File: src/rtl/conv_pkg.sv
// Shared types and constants for the convolution / pooling pipeline.
package conv_pkg;

    localparam int BITWIDTH     = 8;
    localparam int FILTER_WIDTH = 3;

    typedef logic [BITWIDTH-1:0] pixel_t;

    // Flattened window element index: row r (0 = oldest), column c (0 = leftmost).
    function automatic int win_idx(input int r, input int c, input int fw);
        return r * fw + c;
    endfunction

endpackage

File: src/rtl/row_delay_line.sv
// One image row of delay: an enable-gated shift register DEPTH pixels deep.
module row_delay_line
    import conv_pkg::*;
#(
    parameter int  DEPTH      = 8,
    parameter type pixel_type = pixel_t
) (
    input  logic      clock,
    input  logic      enable,
    input  pixel_type din,
    output pixel_type dout
);

    pixel_type mem_q [DEPTH];
    pixel_type mem_d [DEPTH];

    // Shift one position per accepted pixel; hold otherwise.
    always_comb begin
        // NOTE: every always_comb output gets a default first so no path infers a latch.
        mem_d = mem_q;
        if (enable) begin
            mem_d[0] = din;
            for (int i = 1; i < DEPTH; i++) begin
                mem_d[i] = mem_q[i-1];
            end
        end
    end

    // Storage register.
    always_ff @(posedge clock) begin
        // NOTE: pixel storage has no reset; stale contents are always flushed before
        // they can reach a valid window, and skipping the reset keeps the array small.
        mem_q <= mem_d;
    end

    assign dout = mem_q[DEPTH-1];

endmodule

File: src/rtl/window_line_buffer.sv
// Raster stream -> filterWidth x filterWidth sliding window (stride 1, valid windows only).
module window_line_buffer
    import conv_pkg::*;
#(
    parameter int bitwidth    = BITWIDTH,
    parameter int filterWidth = FILTER_WIDTH,
    parameter int imageWidth  = 8,
    parameter int imageHeight = 8
) (
    input  logic                                      clock,
    input  logic                                      reset,
    input  logic [bitwidth-1:0]                       data_in,
    input  logic                                      isValid,
    output logic [filterWidth*filterWidth*bitwidth-1:0] window_out,
    output logic                                      window_valid,
    output logic                                      frame_done
);

    localparam int FW = filterWidth;
    localparam int CW = $clog2(imageWidth);
    localparam int RW = $clog2(imageHeight);

    typedef logic [bitwidth-1:0] px_t;

    logic          accept;
    logic [CW-1:0] col_q, col_d;
    logic [RW-1:0] row_q, row_d;
    logic          col_last, row_last;
    logic          window_valid_q, window_valid_d;
    logic          frame_done_q, frame_done_d;
    px_t           win_q [FW][FW];
    px_t           win_d [FW][FW];
    px_t           taps  [FW-1];

    // Reset wins over a simultaneous valid pixel.
    assign accept   = isValid && !reset;
    assign col_last = (col_q == CW'(imageWidth - 1));
    assign row_last = (row_q == RW'(imageHeight - 1));

    // Cascaded row delays: taps[0] is one row back, taps[FW-2] is the oldest row.
    for (genvar g = 0; g < FW - 1; g++) begin : g_line
        px_t line_in;
        if (g == 0) begin : g_head
            assign line_in = data_in;
        end else begin : g_chain
            assign line_in = taps[g-1];
        end
        row_delay_line #(
            .DEPTH      (imageWidth),
            .pixel_type (px_t)
        ) u_line (
            .clock  (clock),
            .enable (accept),
            .din    (line_in),
            .dout   (taps[g])
        );
    end

    // Next-state: window shift, raster counters and the registered status flags.
    always_comb begin
        win_d          = win_q;
        col_d          = col_q;
        row_d          = row_q;
        window_valid_d = 1'b0;
        frame_done_d   = 1'b0;
        if (accept) begin
            for (int r = 0; r < FW; r++) begin
                for (int c = 0; c < FW - 1; c++) begin
                    win_d[r][c] = win_q[r][c+1];
                end
            end
            for (int r = 0; r < FW - 1; r++) begin
                win_d[r][FW-1] = taps[FW-2-r];
            end
            win_d[FW-1][FW-1] = data_in;

            // The column gate rejects row-straddling windows, the row gate cross-frame ones.
            window_valid_d = (row_q >= RW'(FW - 1)) && (col_q >= CW'(FW - 1));
            frame_done_d   = col_last && row_last;

            if (col_last) begin
                col_d = '0;
                row_d = row_last ? '0 : row_q + 1'b1;
            end else begin
                col_d = col_q + 1'b1;
            end
        end
    end

    // State registers with synchronous reset.
    always_ff @(posedge clock) begin
        // NOTE: sequential state uses non-blocking assignments so every flop samples
        // pre-edge values regardless of statement order.
        if (reset) begin
            col_q          <= '0;
            row_q          <= '0;
            window_valid_q <= 1'b0;
            frame_done_q   <= 1'b0;
            win_q          <= '{default: '0};
        end else begin
            col_q          <= col_d;
            row_q          <= row_d;
            window_valid_q <= window_valid_d;
            frame_done_q   <= frame_done_d;
            win_q          <= win_d;
        end
    end

    // Flatten the window registers into the output bus.
    always_comb begin
        window_out = '0;
        for (int r = 0; r < FW; r++) begin
            for (int c = 0; c < FW; c++) begin
                window_out[win_idx(r, c, FW)*bitwidth +: bitwidth] = win_q[r][c];
            end
        end
    end

    assign window_valid = window_valid_q;
    assign frame_done   = frame_done_q;

endmodule
File: config.mk
export PLATFORM = ihp-sg13g2
export DESIGN_NAME = window_line_buffer
export DESIGN_NICKNAME = d
export VERILOG_FILES = /design/src/rtl/conv_pkg.sv /design/src/rtl/row_delay_line.sv /design/src/rtl/window_line_buffer.sv
export SDC_FILE = /design/constraint.sdc
export NUM_CORES = 1
export LEC_CHECK = 0
export ABC_AREA = 0
export BUFFER_PORTS_ARGS = -buffer_cell sg13g2_buf_2
export CAP_MARGIN = 30
export CORE_ASPECT_RATIO = 0.6
export CORE_MARGIN = 20
export CORE_UTILIZATION = 30
export CTS_CLUSTER_SIZE = 6
export DETAILED_ROUTE_END_ITERATION = 7
export PLACE_DENSITY = 0.54
export SYNTH_ARGS = -nofsm -noshare
export SYNTH_HDL_FRONTEND = slang
export SYNTH_HIERARCHICAL = 1
export SYNTH_SLANG_ARGS = --single-unit
File: constraint.sdc
create_clock -name clock -period 1.38 [get_ports clock]
set_input_delay 0.207 -clock clock [delete_from_list [all_inputs] [get_ports clock]]
set_output_delay 0.207 -clock clock [all_outputs]
set_load 0.1 [all_outputs]
File: ihp-sg13g2_excerpts/config.mk
# Excerpt of ihp-sg13g2/config.mk
# The design's config.mk overrides what is set with ?=.
export DONT_USE_CELLS += \
sg13g2_lgcp_1 \
sg13g2_sighold \
sg13g2_slgcp_1 \
sg13g2_dfrbp_2
export CORE_MARGIN ?= 17.5
export PLACE_DENSITY ?= 0.65
export MIN_ROUTING_LAYER    ?= Metal2
export MAX_ROUTING_LAYER    ?= Metal5
File: ihp-sg13g2_excerpts/tech.lef
# Excerpt of ihp-sg13g2/lef/sg13g2_tech.lef
LAYER Metal2
  TYPE ROUTING ;
  DIRECTION VERTICAL ;
  PITCH 0.48 ;
  WIDTH 0.20 ;
END Metal2
LAYER Metal3
  TYPE ROUTING ;
  DIRECTION HORIZONTAL ;
  PITCH 0.42 ;
  WIDTH 0.20 ;
END Metal3
LAYER Metal4
  TYPE ROUTING ;
  DIRECTION VERTICAL ;
  PITCH 0.48 ;
  WIDTH 0.20 ;
END Metal4
LAYER Metal5
  TYPE ROUTING ;
  DIRECTION HORIZONTAL ;
  PITCH 0.42 ;
  WIDTH 0.20 ;
END Metal5
# Excerpt of ihp-sg13g2/lef/sg13g2_stdcell.lef
SITE CoreSite
  CLASS CORE ;
  SIZE 0.48 BY 3.78 ;
END CoreSite
File: ihp-sg13g2_excerpts/setRC.tcl
# Excerpt of ihp-sg13g2/setRC.tcl
# kohm/um and pF/um, for estimates until the routed wires are extracted.
set_layer_rc -layer Metal2 -resistance 2.53519E-03 -capacitance 1.69121E-04
set_layer_rc -layer Metal3 -resistance 1.54329E-03 -capacitance 1.82832E-04
set_layer_rc -layer Metal4 -resistance 6.31424E-04 -capacitance 1.66454E-04
set_layer_rc -layer Metal5 -resistance 6.84051E-04 -capacitance 8.57431E-05
set_wire_rc -signal -resistance 2.07259E-03 -capacitance 1.73072E-04
set_wire_rc -clock -resistance 2.48603E-03 -capacitance 1.44812E-04
File: ihp-sg13g2_excerpts/cells.lib
/* An excerpt, not the whole library; the values are those that the flow read. It holds, for a
   selection of cell families, the type with the most instances after synthesis of run 1. Some cells
   of the worst setup path after synthesis of run 1 are included. Some of that path's arcs have
   their delay table, with only the index points near the path's slews and loads. Of an arc's
   conditions, only those that set its delay on the path are kept. Everything else is left out. */
/* ihp-sg13g2/lib/sg13g2_stdcell_typ_1p20V_25C.lib */
library (sg13g2_stdcell_typ_1p20V_25C) {
  delay_model : table_lookup;
  capacitive_load_unit (1,pf);
  leakage_power_unit : "1pW";
  time_unit : "1ns";
  voltage_unit : "1V";
  nom_temperature : 25;
  nom_voltage : 1.2;
  operating_conditions (sg13g2_stdcell_typ_1p20V_25C) {
    process : 1;
    temperature : 25;
    voltage : 1.2;
  }
  lu_table_template (TIMING_DELAY_7x7ds1) {
    variable_1 : input_net_transition;
    variable_2 : total_output_net_capacitance;
  }
  cell (sg13g2_a21oi_1) {
    area : 9.072;
    cell_leakage_power : 114.477;
    pin (Y) {
      direction : "output";
      function : "!((A1*A2)+B1)";
    }
    pin (A1) {
      direction : "input";
      capacitance : 0.00301392;
      rise_capacitance : 0.00298592;
      fall_capacitance : 0.00304192;
    }
    pin (A2) {
      direction : "input";
      capacitance : 0.00304949;
      rise_capacitance : 0.00309582;
      fall_capacitance : 0.00300316;
    }
    pin (B1) {
      direction : "input";
      capacitance : 0.00287829;
      rise_capacitance : 0.0029488;
      fall_capacitance : 0.00280779;
    }
  }
  cell (sg13g2_buf_16) {
    area : 45.36;
    pin (X) {
      direction : "output";
      function : "A";
      timing () {
        related_pin : "A";
        timing_sense : positive_unate;
        timing_type : combinational;
        cell_rise (TIMING_DELAY_7x7ds1) {
          index_1 ("0.0186, 0.0966, 0.174, 0.3294");
          index_2 ("0.001, 0.3744, 0.624");
          values ( \
            "0.0559696, 0.129942, 0.174003", \
            "0.09361, 0.168776, 0.212744", \
            "0.118026, 0.195208, 0.238981", \
            "0.153532, 0.234971, 0.278392" \
          );
        }
      }
    }
    pin (A) {
      direction : "input";
      capacitance : 0.0170499;
      rise_capacitance : 0.0173358;
      fall_capacitance : 0.016764;
    }
  }
  cell (sg13g2_buf_4) {
    area : 14.5152;
    pin (X) {
      direction : "output";
      function : "A";
      timing () {
        related_pin : "A";
        timing_sense : positive_unate;
        timing_type : combinational;
        cell_fall (TIMING_DELAY_7x7ds1) {
          index_1 ("0.0186, 0.0966, 0.174");
          index_2 ("0.001, 0.0936");
          values ( \
            "0.0624446, 0.126646", \
            "0.0998451, 0.165055", \
            "0.124525, 0.191821" \
          );
        }
      }
    }
    pin (A) {
      direction : "input";
      capacitance : 0.00370215;
      rise_capacitance : 0.0038592;
      fall_capacitance : 0.00354511;
    }
  }
  cell (sg13g2_dfrbpq_1) {
    area : 48.9888;
    cell_leakage_power : 510.516;
    pin (Q) {
      direction : "output";
      function : "IQ";
    }
    pin (CLK) {
      direction : "input";
      capacitance : 0.00276968;
      rise_capacitance : 0.00296935;
      fall_capacitance : 0.00253673;
    }
    pin (D) {
      direction : "input";
      capacitance : 0.00141962;
      rise_capacitance : 0.00140953;
      fall_capacitance : 0.00142972;
    }
    pin (RESET_B) {
      direction : "input";
      capacitance : 0.00508666;
      rise_capacitance : 0.00509659;
      fall_capacitance : 0.00507838;
    }
    ff (IQ,IQN) {
      clear : "RESET_B'";
      clocked_on : "CLK";
      next_state : "D";
    }
  }
  cell (sg13g2_inv_1) {
    area : 5.4432;
    pin (Y) {
      direction : "output";
      function : "!(A)";
      timing () {
        related_pin : "A";
        timing_sense : negative_unate;
        timing_type : combinational;
        cell_rise (TIMING_DELAY_7x7ds1) {
          index_1 ("0.0186, 0.0966");
          index_2 ("0.001, 0.0234, 0.039");
          values ( \
            "0.0205647, 0.0848969, 0.128137", \
            "0.0398334, 0.127379, 0.172342" \
          );
        }
      }
    }
    pin (A) {
      direction : "input";
      capacitance : 0.00286745;
      rise_capacitance : 0.0029192;
      fall_capacitance : 0.00281571;
    }
  }
  cell (sg13g2_mux2_1) {
    area : 18.144;
    cell_leakage_power : 246.339;
    pin (X) {
      direction : "output";
      function : "(!S*A0)+(S*A1)";
      timing () {
        related_pin : "S";
        timing_sense : negative_unate;
        timing_type : combinational;
        when : "(A0 * !A1)";
        cell_fall (TIMING_DELAY_7x7ds1) {
          index_1 ("0.0186, 0.0966, 0.174");
          index_2 ("0.001, 0.0234");
          values ( \
            "0.138607, 0.204684", \
            "0.171992, 0.237997", \
            "0.193266, 0.259153" \
          );
        }
      }
    }
    pin (A0) {
      direction : "input";
      capacitance : 0.00278055;
      rise_capacitance : 0.00282301;
      fall_capacitance : 0.00273808;
    }
    pin (A1) {
      direction : "input";
      capacitance : 0.00288461;
      rise_capacitance : 0.0029269;
      fall_capacitance : 0.00284232;
    }
    pin (S) {
      direction : "input";
      capacitance : 0.00505031;
      rise_capacitance : 0.00509659;
      fall_capacitance : 0.00500403;
    }
  }
  cell (sg13g2_nand2_1) {
    area : 7.2576;
    cell_leakage_power : 81.2456;
    pin (Y) {
      direction : "output";
      function : "!(A*B)";
    }
    pin (A) {
      direction : "input";
      capacitance : 0.00288593;
      rise_capacitance : 0.00292764;
      fall_capacitance : 0.00284422;
    }
    pin (B) {
      direction : "input";
      capacitance : 0.00297812;
      rise_capacitance : 0.00309603;
      fall_capacitance : 0.0028602;
    }
  }
  cell (sg13g2_nand2b_2) {
    area : 14.5152;
    pin (Y) {
      direction : "output";
      function : "!(!A_N*B)";
      timing () {
        related_pin : "A_N";
        timing_sense : positive_unate;
        timing_type : combinational;
        cell_fall (TIMING_DELAY_7x7ds1) {
          index_1 ("0.0186, 0.0966");
          index_2 ("0.001, 0.0468");
          values ( \
            "0.0842136, 0.188233", \
            "0.122387, 0.226631" \
          );
        }
      }
    }
    pin (A_N) {
      direction : "input";
      capacitance : 0.00219968;
      rise_capacitance : 0.00223209;
      fall_capacitance : 0.00216728;
    }
    pin (B) {
      direction : "input";
      capacitance : 0.00561566;
      rise_capacitance : 0.00570838;
      fall_capacitance : 0.00552294;
    }
  }
}
* Word-level counts from Yosys, hierarchy flattened *
Index checks and enable logic that the tools add are counted.

word-level totals
  flip-flop bits (word level) = 208
  logic and storage cells = 44

operators by class
  bitwise operators = 1
  equality and inequality tests = 2
  add/subtract/negate cells = 2
  reductions and logical operators = 6
  multiplexer cells = 2
  $lt $le $gt $ge = 2

operator list
  cell                                                                number
  adder 3 x 1 -> 3 bit (second input constant)                        2
  equality test 3 bit (second input constant)                         2
  greater-or-equal comparator 3 x 2 -> 1 bit (second input constant)  2
  2-to-1 mux 3 bit                                                    2
  logical AND 1 bit                                                   3
  AND reduction 2 bit                                                 1
  OR reduction 2 bit                                                  1
  logical NOT 1 bit                                                   1
  inverter 1 bit                                                      1

* Depth between registers and ports, before layout *
Gate-level depths: netlist of run 1.

  word-level depth = 4
  depth in mapped cells = 6

* Modules after synthesis *
Netlist of run 1, hierarchy kept.

by module, submodules not included
  module              cells an instance  instances  area an instance (um2)
  row_delay_line      144                2          4686.6
  window_line_buffer  348                1          6212.5

* Worst setup path after synthesis of run 1 *
No wires, ideal clock.

  path kind = input -> register
  start = input reset
  end = register g_line[1].u_line/mem_q[56] in the netlist's numbering
  slack = 368 ps
  data arrival time = 890 ps
  buffers on the path = 3
  setup time = 122 ps
  stages = 6
  cell sequence = buf_4 -> nand2b_2 -> inv_1 -> buf_16 -> buf_16 -> mux2_1

between the ends
  longest elaborated chain between the ends = 2

ends and longest elaborated chain
  element                 line                      RTL
  start: declaration      window_line_buffer.sv:11  input logic reset,
  logical NOT 1 bit       window_line_buffer.sv:36  assign accept = isValid && !reset;
  logical AND 1 bit       window_line_buffer.sv:36
  via accept              window_line_buffer.sv:25  logic accept;
  end signal: assignment  row_delay_line.sv:33      mem_q <= mem_d;
  end: declaration        row_delay_line.sv:14      pixel_type mem_q [DEPTH];

The timed path passes the listed nets, and every way through them passes these cells.
A chain may end at the register's enable or synchronous reset.

* Final worst setup path of run 1 *
  start = input reset
  end = register g_line[1].u_line/mem_q[10] in the netlist's numbering

Same word-level chain as after synthesis.

* The excerpt's cells in the synthesized netlist of run 1 *
instances and area
  cell type         number  area (um2)
  dfrbpq_1          208     10189.7
  mux2_1            121     2195.4
  a21oi_1           73      662.3
  nand2_1           73      529.8
  buf_16            14      635.0
  inv_1             3       16.3
  buf_4             1       14.5
  nand2b_2          1       14.5
  other types (14)  142     1328.1
  all cells         636     15585.7

* Slew, load and delay along the worst setup path after synthesis of run 1 *
No wires, ideal clock.

start of the path
  path kind = input -> register
  input arrival = 0.2070 ns

arc by arc
  cell type  timing arc  transitions   input transition (ns)  load capacitance (pF)  arc delay (ns)  output arrival (ns)
  buf_4      A to X      fall to fall  0.0000                 0.0165                 0.0642          0.2712
  nand2b_2   A_N to Y    fall to fall  0.0271                 0.0116                 0.1125          0.3838
  inv_1      A to Y      fall to rise  0.0500                 0.0378                 0.1425          0.5263
  buf_16     A to X      rise to rise  0.1606                 0.1244                 0.1392          0.6655
  buf_16     A to X      rise to rise  0.0498                 0.0510                 0.0810          0.7465
  mux2_1     S to X      rise to fall  0.0279                 0.0014                 0.1439          0.8904

at the end point
  data arrival time = 0.8904 ns
  data required time = 1.2583 ns
  slack = 0.3680 ns

==> impl_metrics.ini, run 1 <==
[hold_path]
hold_path_depth = 2
hold_start = reset
hold_path_class = in -> reg
holdPathEnd = window_out[31]

[die]
die_area_um2 = 72400
n_tap_cell = 0
initial_core_util_pct = 31.2
row_count = 45
die_y_um = 217
ioPinCount = 85
die_x_um = 334
core_area_um2 = 50000

[route]
postRouteAntennaNets = 0
drt_iter0_drc = 119
drc = 0
wirelength_mm = 22.4
dr.pass1.iters = 4
drt-wirelength-per-cell_um = 22.7
vias_per_cell = 4.94
dr_total_vias = 4866

[worst_setup_path]
r2r-start = col_q[0]
required_ns = 1.52
crit_arrival_ns = 1.27
critical_path.endpoint_type = register
critPathLaunch = reset
crit_fanout = 8
critical_path_class = in -> reg
r2r_end = row_q[2]
r2r_setup_slack_ns = 0.51
rr_worst_depth = 3
start_kind = input pin

[yosys]
synthDistinctLibCells = 22
yosys_warnings = 5
avgSynthCellArea_um2 = 24.5
synthCells = 636
synth_area_leaders = dfrbpq_1 65%, mux2_1 14%, a21oi_1 4.2%, nand2b_1 4.2%, buf_16 4.1%
synthesis.area_um2 = 15600
yosys_register_bits = 208
ys_seq_area_share_pct = 65.4
yosysTopAreaCellShare_pct = 65.4
synth_top_area_cell = dfrbpq_1

[layout]
num-nets-final = 993
final_util_pct = 39.4
regArea_um2 = 10200
area_growth_pct = 26.4
n_antenna_cell = 0
multi_input_area_um2 = 4410
nFillCells = 3018
drive_above_1_share_pct = 16.4
final_cells = 986

[timing]
slew_headroom_pct = 90.3
setup_violations = 0
max_freq_ghz = 0.887
skew_ns = 0.00738
period_share_pct = 81.7
slew_violations = 0
fanout_violations = 0
hold_violations = 0
rsz0062_at_grt = false
period_minus_slack_ns = 1.13
worst_slew_pin_slew_ns = 0.243
finalSetupTns_ns = 0

[global_routing]
grt_pass1_wl_mm = 35.0
grt_use_total_pct = 4.11
antenna_found_initial = 0
grt_pass1_vias = 5387
grt_overflow = 0
grt_max_degree = 9

[clock_network]
tritoncts = built
cts_resized = 0
cts_setup_buffers = 0
cts_hold_buf = 0
clock-root-buffer = buf_16
clk_path_buf_depth = 3
cts.sinks = 208
htree_levels = 3
clkLatencyLatePin_ns = 0.26
cts_buffers = 44
path_clk_slew_ns = 0.02

[placed_design]
io_buffers = 84
placed_cells = 936
place_congestion = 0.508
dp_hpwl_mm = 16.7

[power]
ir_worst_vdd_mv = 8.97
power.leakage_nw = 2020
combPwrFrac_pct = 8.8
p_seq_share_pct = 55.1
p_clk_share_pct = 36.0
internal_power_mw = 16.5
report.power.total_mw = 20.0
p_sw_share_pct = 17.2
power_density_nw_per_um2 = 1010
p_sw_mw = 3.44

[run]
cap_violations = 0

[status]
status = finished, final reports clean
-- cell type report --
class,instances,area share (%)
inverter,3,0.0829
sequential,208,51.7
timing repair buffer,150,6.84
clock inverter,1,0.0368
clock buffer,49,11.3
tie,208,7.66
multi-input combinational,367,22.4
-- synthesized netlist by cell type --
cell	n
nand3_1	1
xnor2_1	1
dfrbpq_1	208
nand4_1	2
buf_2	7
mux2_1	121
buf_4	1
o21ai_1	1
a21oi_1	73
nand3b_1	1
xor2_1	3
nor2_1	8
or3_1	1
nand2b_2	1
nand2b_1	72
buf_1	33
nand2_1	73
mux2_2	8
inv_1	3
nor3_1	1
tiehi	3
buf_16	14
-- metrics by stage --
stage / hold WS, ns / area [um2] / setup slack, ns
after floorplan: 0.277 / 17100 / 0.368
after global placement: 0.291 / 17500 / 0.162
after detailed placement: 0.295 / 17500 / -0.0524
after CTS: 0.0697 / 19700 / 0.246
after global routing: 0.0822 / 19700 / 0.159
final: 0.109 / 19700 / 0.252
-- cell usage in the layout, fill, tap and decap left out, drive strengths merged --
cell,n
nand3,1
dfrbpq,208
nor3,1
inv,4
nand2b,73
a21oi,73
nand2,73
xnor2,1
tiehi,208
mux2,129
buf,199
o21ai,1
xor2,3
nor2,8
or3,1
nand4,2
nand3b,1
-- how the worst max path moves through the flow --
stage          slack, ns                         end
2_1_floorplan       0.37  g_line[1].u_line/mem_q[56]
3_3_place_gp        0.16  g_line[0].u_line/mem_q[40]
3_5_place_dp       -0.05  g_line[1].u_line/mem_q[10]
4_1_cts             0.25  g_line[1].u_line/mem_q[10]
5_1_grt             0.16  g_line[1].u_line/mem_q[10]
6_report            0.25  g_line[1].u_line/mem_q[10]
-- layer usage --
| metal | GRT usage (%) | up-vias | wire, um |
|---|---|---|---|
| Metal5 | 0 | - | 0 |
| Metal4 | 0 | 0 | 99 |
| Metal3 | 8.35 | 4 | 12200 |
| Metal2 | 7.99 | 2080 | 10100 |
| Metal1 | - | 2782 | - |
-- power by group through the flow --
stage          Combinational [mW]  Clock (mW)  Sequential [mW]
6_report                     1.77        7.20             11.0
3_5_place_dp                 1.77           0             11.1
4_1_cts                      1.79        7.34             11.1
5_1_grt                      1.93        7.57             11.2
2_1_floorplan                1.28           0             11.2
3_3_place_gp                 1.76           0             11.1
-- state kept, by name, summed over array words and instances (netlist names) --
register             cells
window_out              72
g_line.u_line/mem_q    112
frame_done               1
row_q                    3
col_q                    3
g_line.u_line/dout      16
window_valid             1
-- worst max-delay path: stages --
cell      delay, ns
buf_2          0.09
nand2b_2       0.14
inv_1          0.09
buf_2          0.16
buf_8          0.10
buf_1          0.19
buf_1          0.14
mux2_1         0.16
-- kinds of logic after synthesis --
| family | after synthesis | share of synthesized area, % |
|---|---|---|
| xor gates and xnor gates | 4 | 0.373 |
| other | 3 | 0.140 |
| AOI/OAI and AO/OA | 74 | 4.31 |
| DFF | 208 | 65.4 |
| and+or+nand+nor | 160 | 8.47 |
| buffers and inverters | 58 | 6.22 |
| muxes | 129 | 15.1 |
Note: power is estimated with default switching activity, not from simulation.
==> inputs of run 2 (changes only) <==
Settings changed: PLACE_DENSITY 0.54 to 0.56.
Clock period 1.38 ns to 1 ns, I/O delays scaled along.
==> run 2 against run 1 <==
  * Final cell count increased by 0.81%
  * Flip-flop and latch count unchanged
  * Register-to-register slack got worse by 0.34 ns
  * Combinational power increased by 42%
  * Cell area increased by 1.6%
  * Worst hold slack got worse by 0.029 ns
  * Non-clock buffer count increased by 8
  * Wire length increased by 3.7%
  * Total power increased by 38%
  * Largest cell class unchanged
  * Largest power group unchanged
  * Highest routed layer unchanged
==> impl_metrics.ini, run 2 (synthesis results as in run 1) <==
[status]
status = finished, final reports clean

[layout]
drive_above_1_share_pct = 17.1
top_register = g_line.u_line/mem_q
num-nets-final = 1001
largest_reg_flops = 112
final_cells = 994
final_area_um2 = 20000
area_growth_pct = 28.4
layout_common_cells = 208 x dfrbpq_1, 208 x tiehi, 121 x mux2_1
n_antenna_cell = 0
final_util_pct = 40.0

[clock_network]
path_clk_slew_ns = 0.02
clkLatencyLatePin_ns = 0.26
cts_buffers = 44
clock-root-buffer = buf_16
tritoncts = built
clk_path_buf_depth = 3
cts.sinks = 208
cts_hold_buf = 0
htree_levels = 3
cts_setup_buffers = 0

[worst_setup_path]
crit_fanout = 3
critical_path.endpoint_type = output port
required_ns = 0.85
critical_path_class = reg -> out
r2r-start = col_q[2]
cp_cell_sequence = buf_2
cp_top_family = buffers and inverters
critPathLaunch = window_out[70]
crit_arrival_ns = 0.76
start_kind = register
critPathSlowestCell = buf_2
max_stage_delay_ns = 0.26
crit_buf_inv = 1

[power]
power.leakage_nw = 2020
report.power.total_mw = 27.7
ir_worst_vdd_mv = 31.3
power_density_nw_per_um2 = 1380

[placed_design]
io_buffers = 84
placed_cells = 945
dp_hpwl_mm = 17.2
placed_cell_area_um2 = 17800
place_congestion = 0.511

[die]
ioPinCount = 85
initial_core_util_pct = 31.2
die_y_um = 217
row_count = 45
die_area_um2 = 72400
n_tap_cell = 0
die_x_um = 334
core_area_um2 = 50000

[timing]
timing.hold.ws_ns = 0.0800
period_share_pct = 90.8
setup_violations = 0
period_minus_slack_ns = 0.908
worst_slew_pin_slew_ns = 0.254
slew_violations = 0
max_freq_ghz = 1.10
skew_ns = 0.00449
fanout_violations = 0
hold_violations = 0
slew_headroom_pct = 89.9
rsz0062_at_grt = false

[route]
drc = 0
drt_iter0_drc = 134
dr_wl_metal3_mm = 12.2
dr_total_vias = 4905
metal2_length_mm = 10.9
wl_metal4_um = 79
dr.pass1.iters = 4
vias_per_cell = 4.93
drt-wirelength-per-cell_um = 23.4
postRouteAntennaNets = 0
wirelength_mm = 23.2

[global_routing]
grt_max_degree = 9
grt_pass1_vias = 5504
grt_overflow = 0
grt_pass1_wl_mm = 36.3
grt_use_total_pct = 4.26
antenna_found_initial = 0

[run]
cap_violations = 0

[hold_path]
hold_path_class = in -> reg
hold_start = data_in[3]
run 2: changes by cell type in the layout (fill, tap and decap cells not counted), sizes merged:
| cell | previous run | this run |
|---|---|---|
| buf | 199 | 207 |
run 2: where the power goes:
part / total, mW / internal [mW] / switching [mW]
Sequential: 15.2 / 14.4 / 0.789
Clock: 9.97 / 7.11 / 2.86
Combinational: 2.52 / 1.38 / 1.14
Total: 27.7 / 22.9 / 4.79
run 2: tightest hold or removal path, delay by kind of cell:
kind	cells	cell delay, ns
AOI/OAI and AO/OA	1	0.05
buffers and inverters	1	0.06
and+or+nand+nor	1	0.04
run 2: worst paths after layout:
path / slack, ns / to / cells past startpoint
setup / recovery: 0.09 / window_out[70] / 1
hold / removal: 0.08 / window_out[67] / 3
setup reg to reg: 0.17 / row_q[2] / 3
hold reg to reg: 0.29 / window_out[23] / 2
run 2: metrics by stage:
step / setup TNS [ns] / setup WS (ns)
6_report: 0 / 0.0919
5_1_grt: 0 / 0.0391
4_1_cts: 0 / 0.0429
3_5_place_dp: -6.61 / -0.293
3_3_place_gp: 0 / 0.00117
2_1_floorplan: 0 / 0.0449
run 2: routing by layer:
| metal | vias to the layer above | GRT usage (%) | share of wire [%] |
|---|---|---|---|
| Metal1 | 2810 | - | - |
| Metal2 | 2083 | 8.64 | 47 |
| Metal3 | 12 | 8.37 | 53 |
| Metal4 | 0 | 0 | 0.34 |
| Metal5 | - | 0 | 0 |
run 2: area by class of cell:
cell class	instances	area, um2
repair buffers	158	1660
clock inverters	1	7.26
tie cells	208	1510
multi-input cells	367	4410
flip-flops and latches	208	10200
fillers	2966	30000
clock buffers	49	2220
inverters	3	16.3
run 2: timing repair:
action / in CTS / in global routing
gates resized for setup: 1 / 0
gates cloned: 0 / 0
endpoints found under the setup margin: 2 / 4
pin swaps: 0 / 0
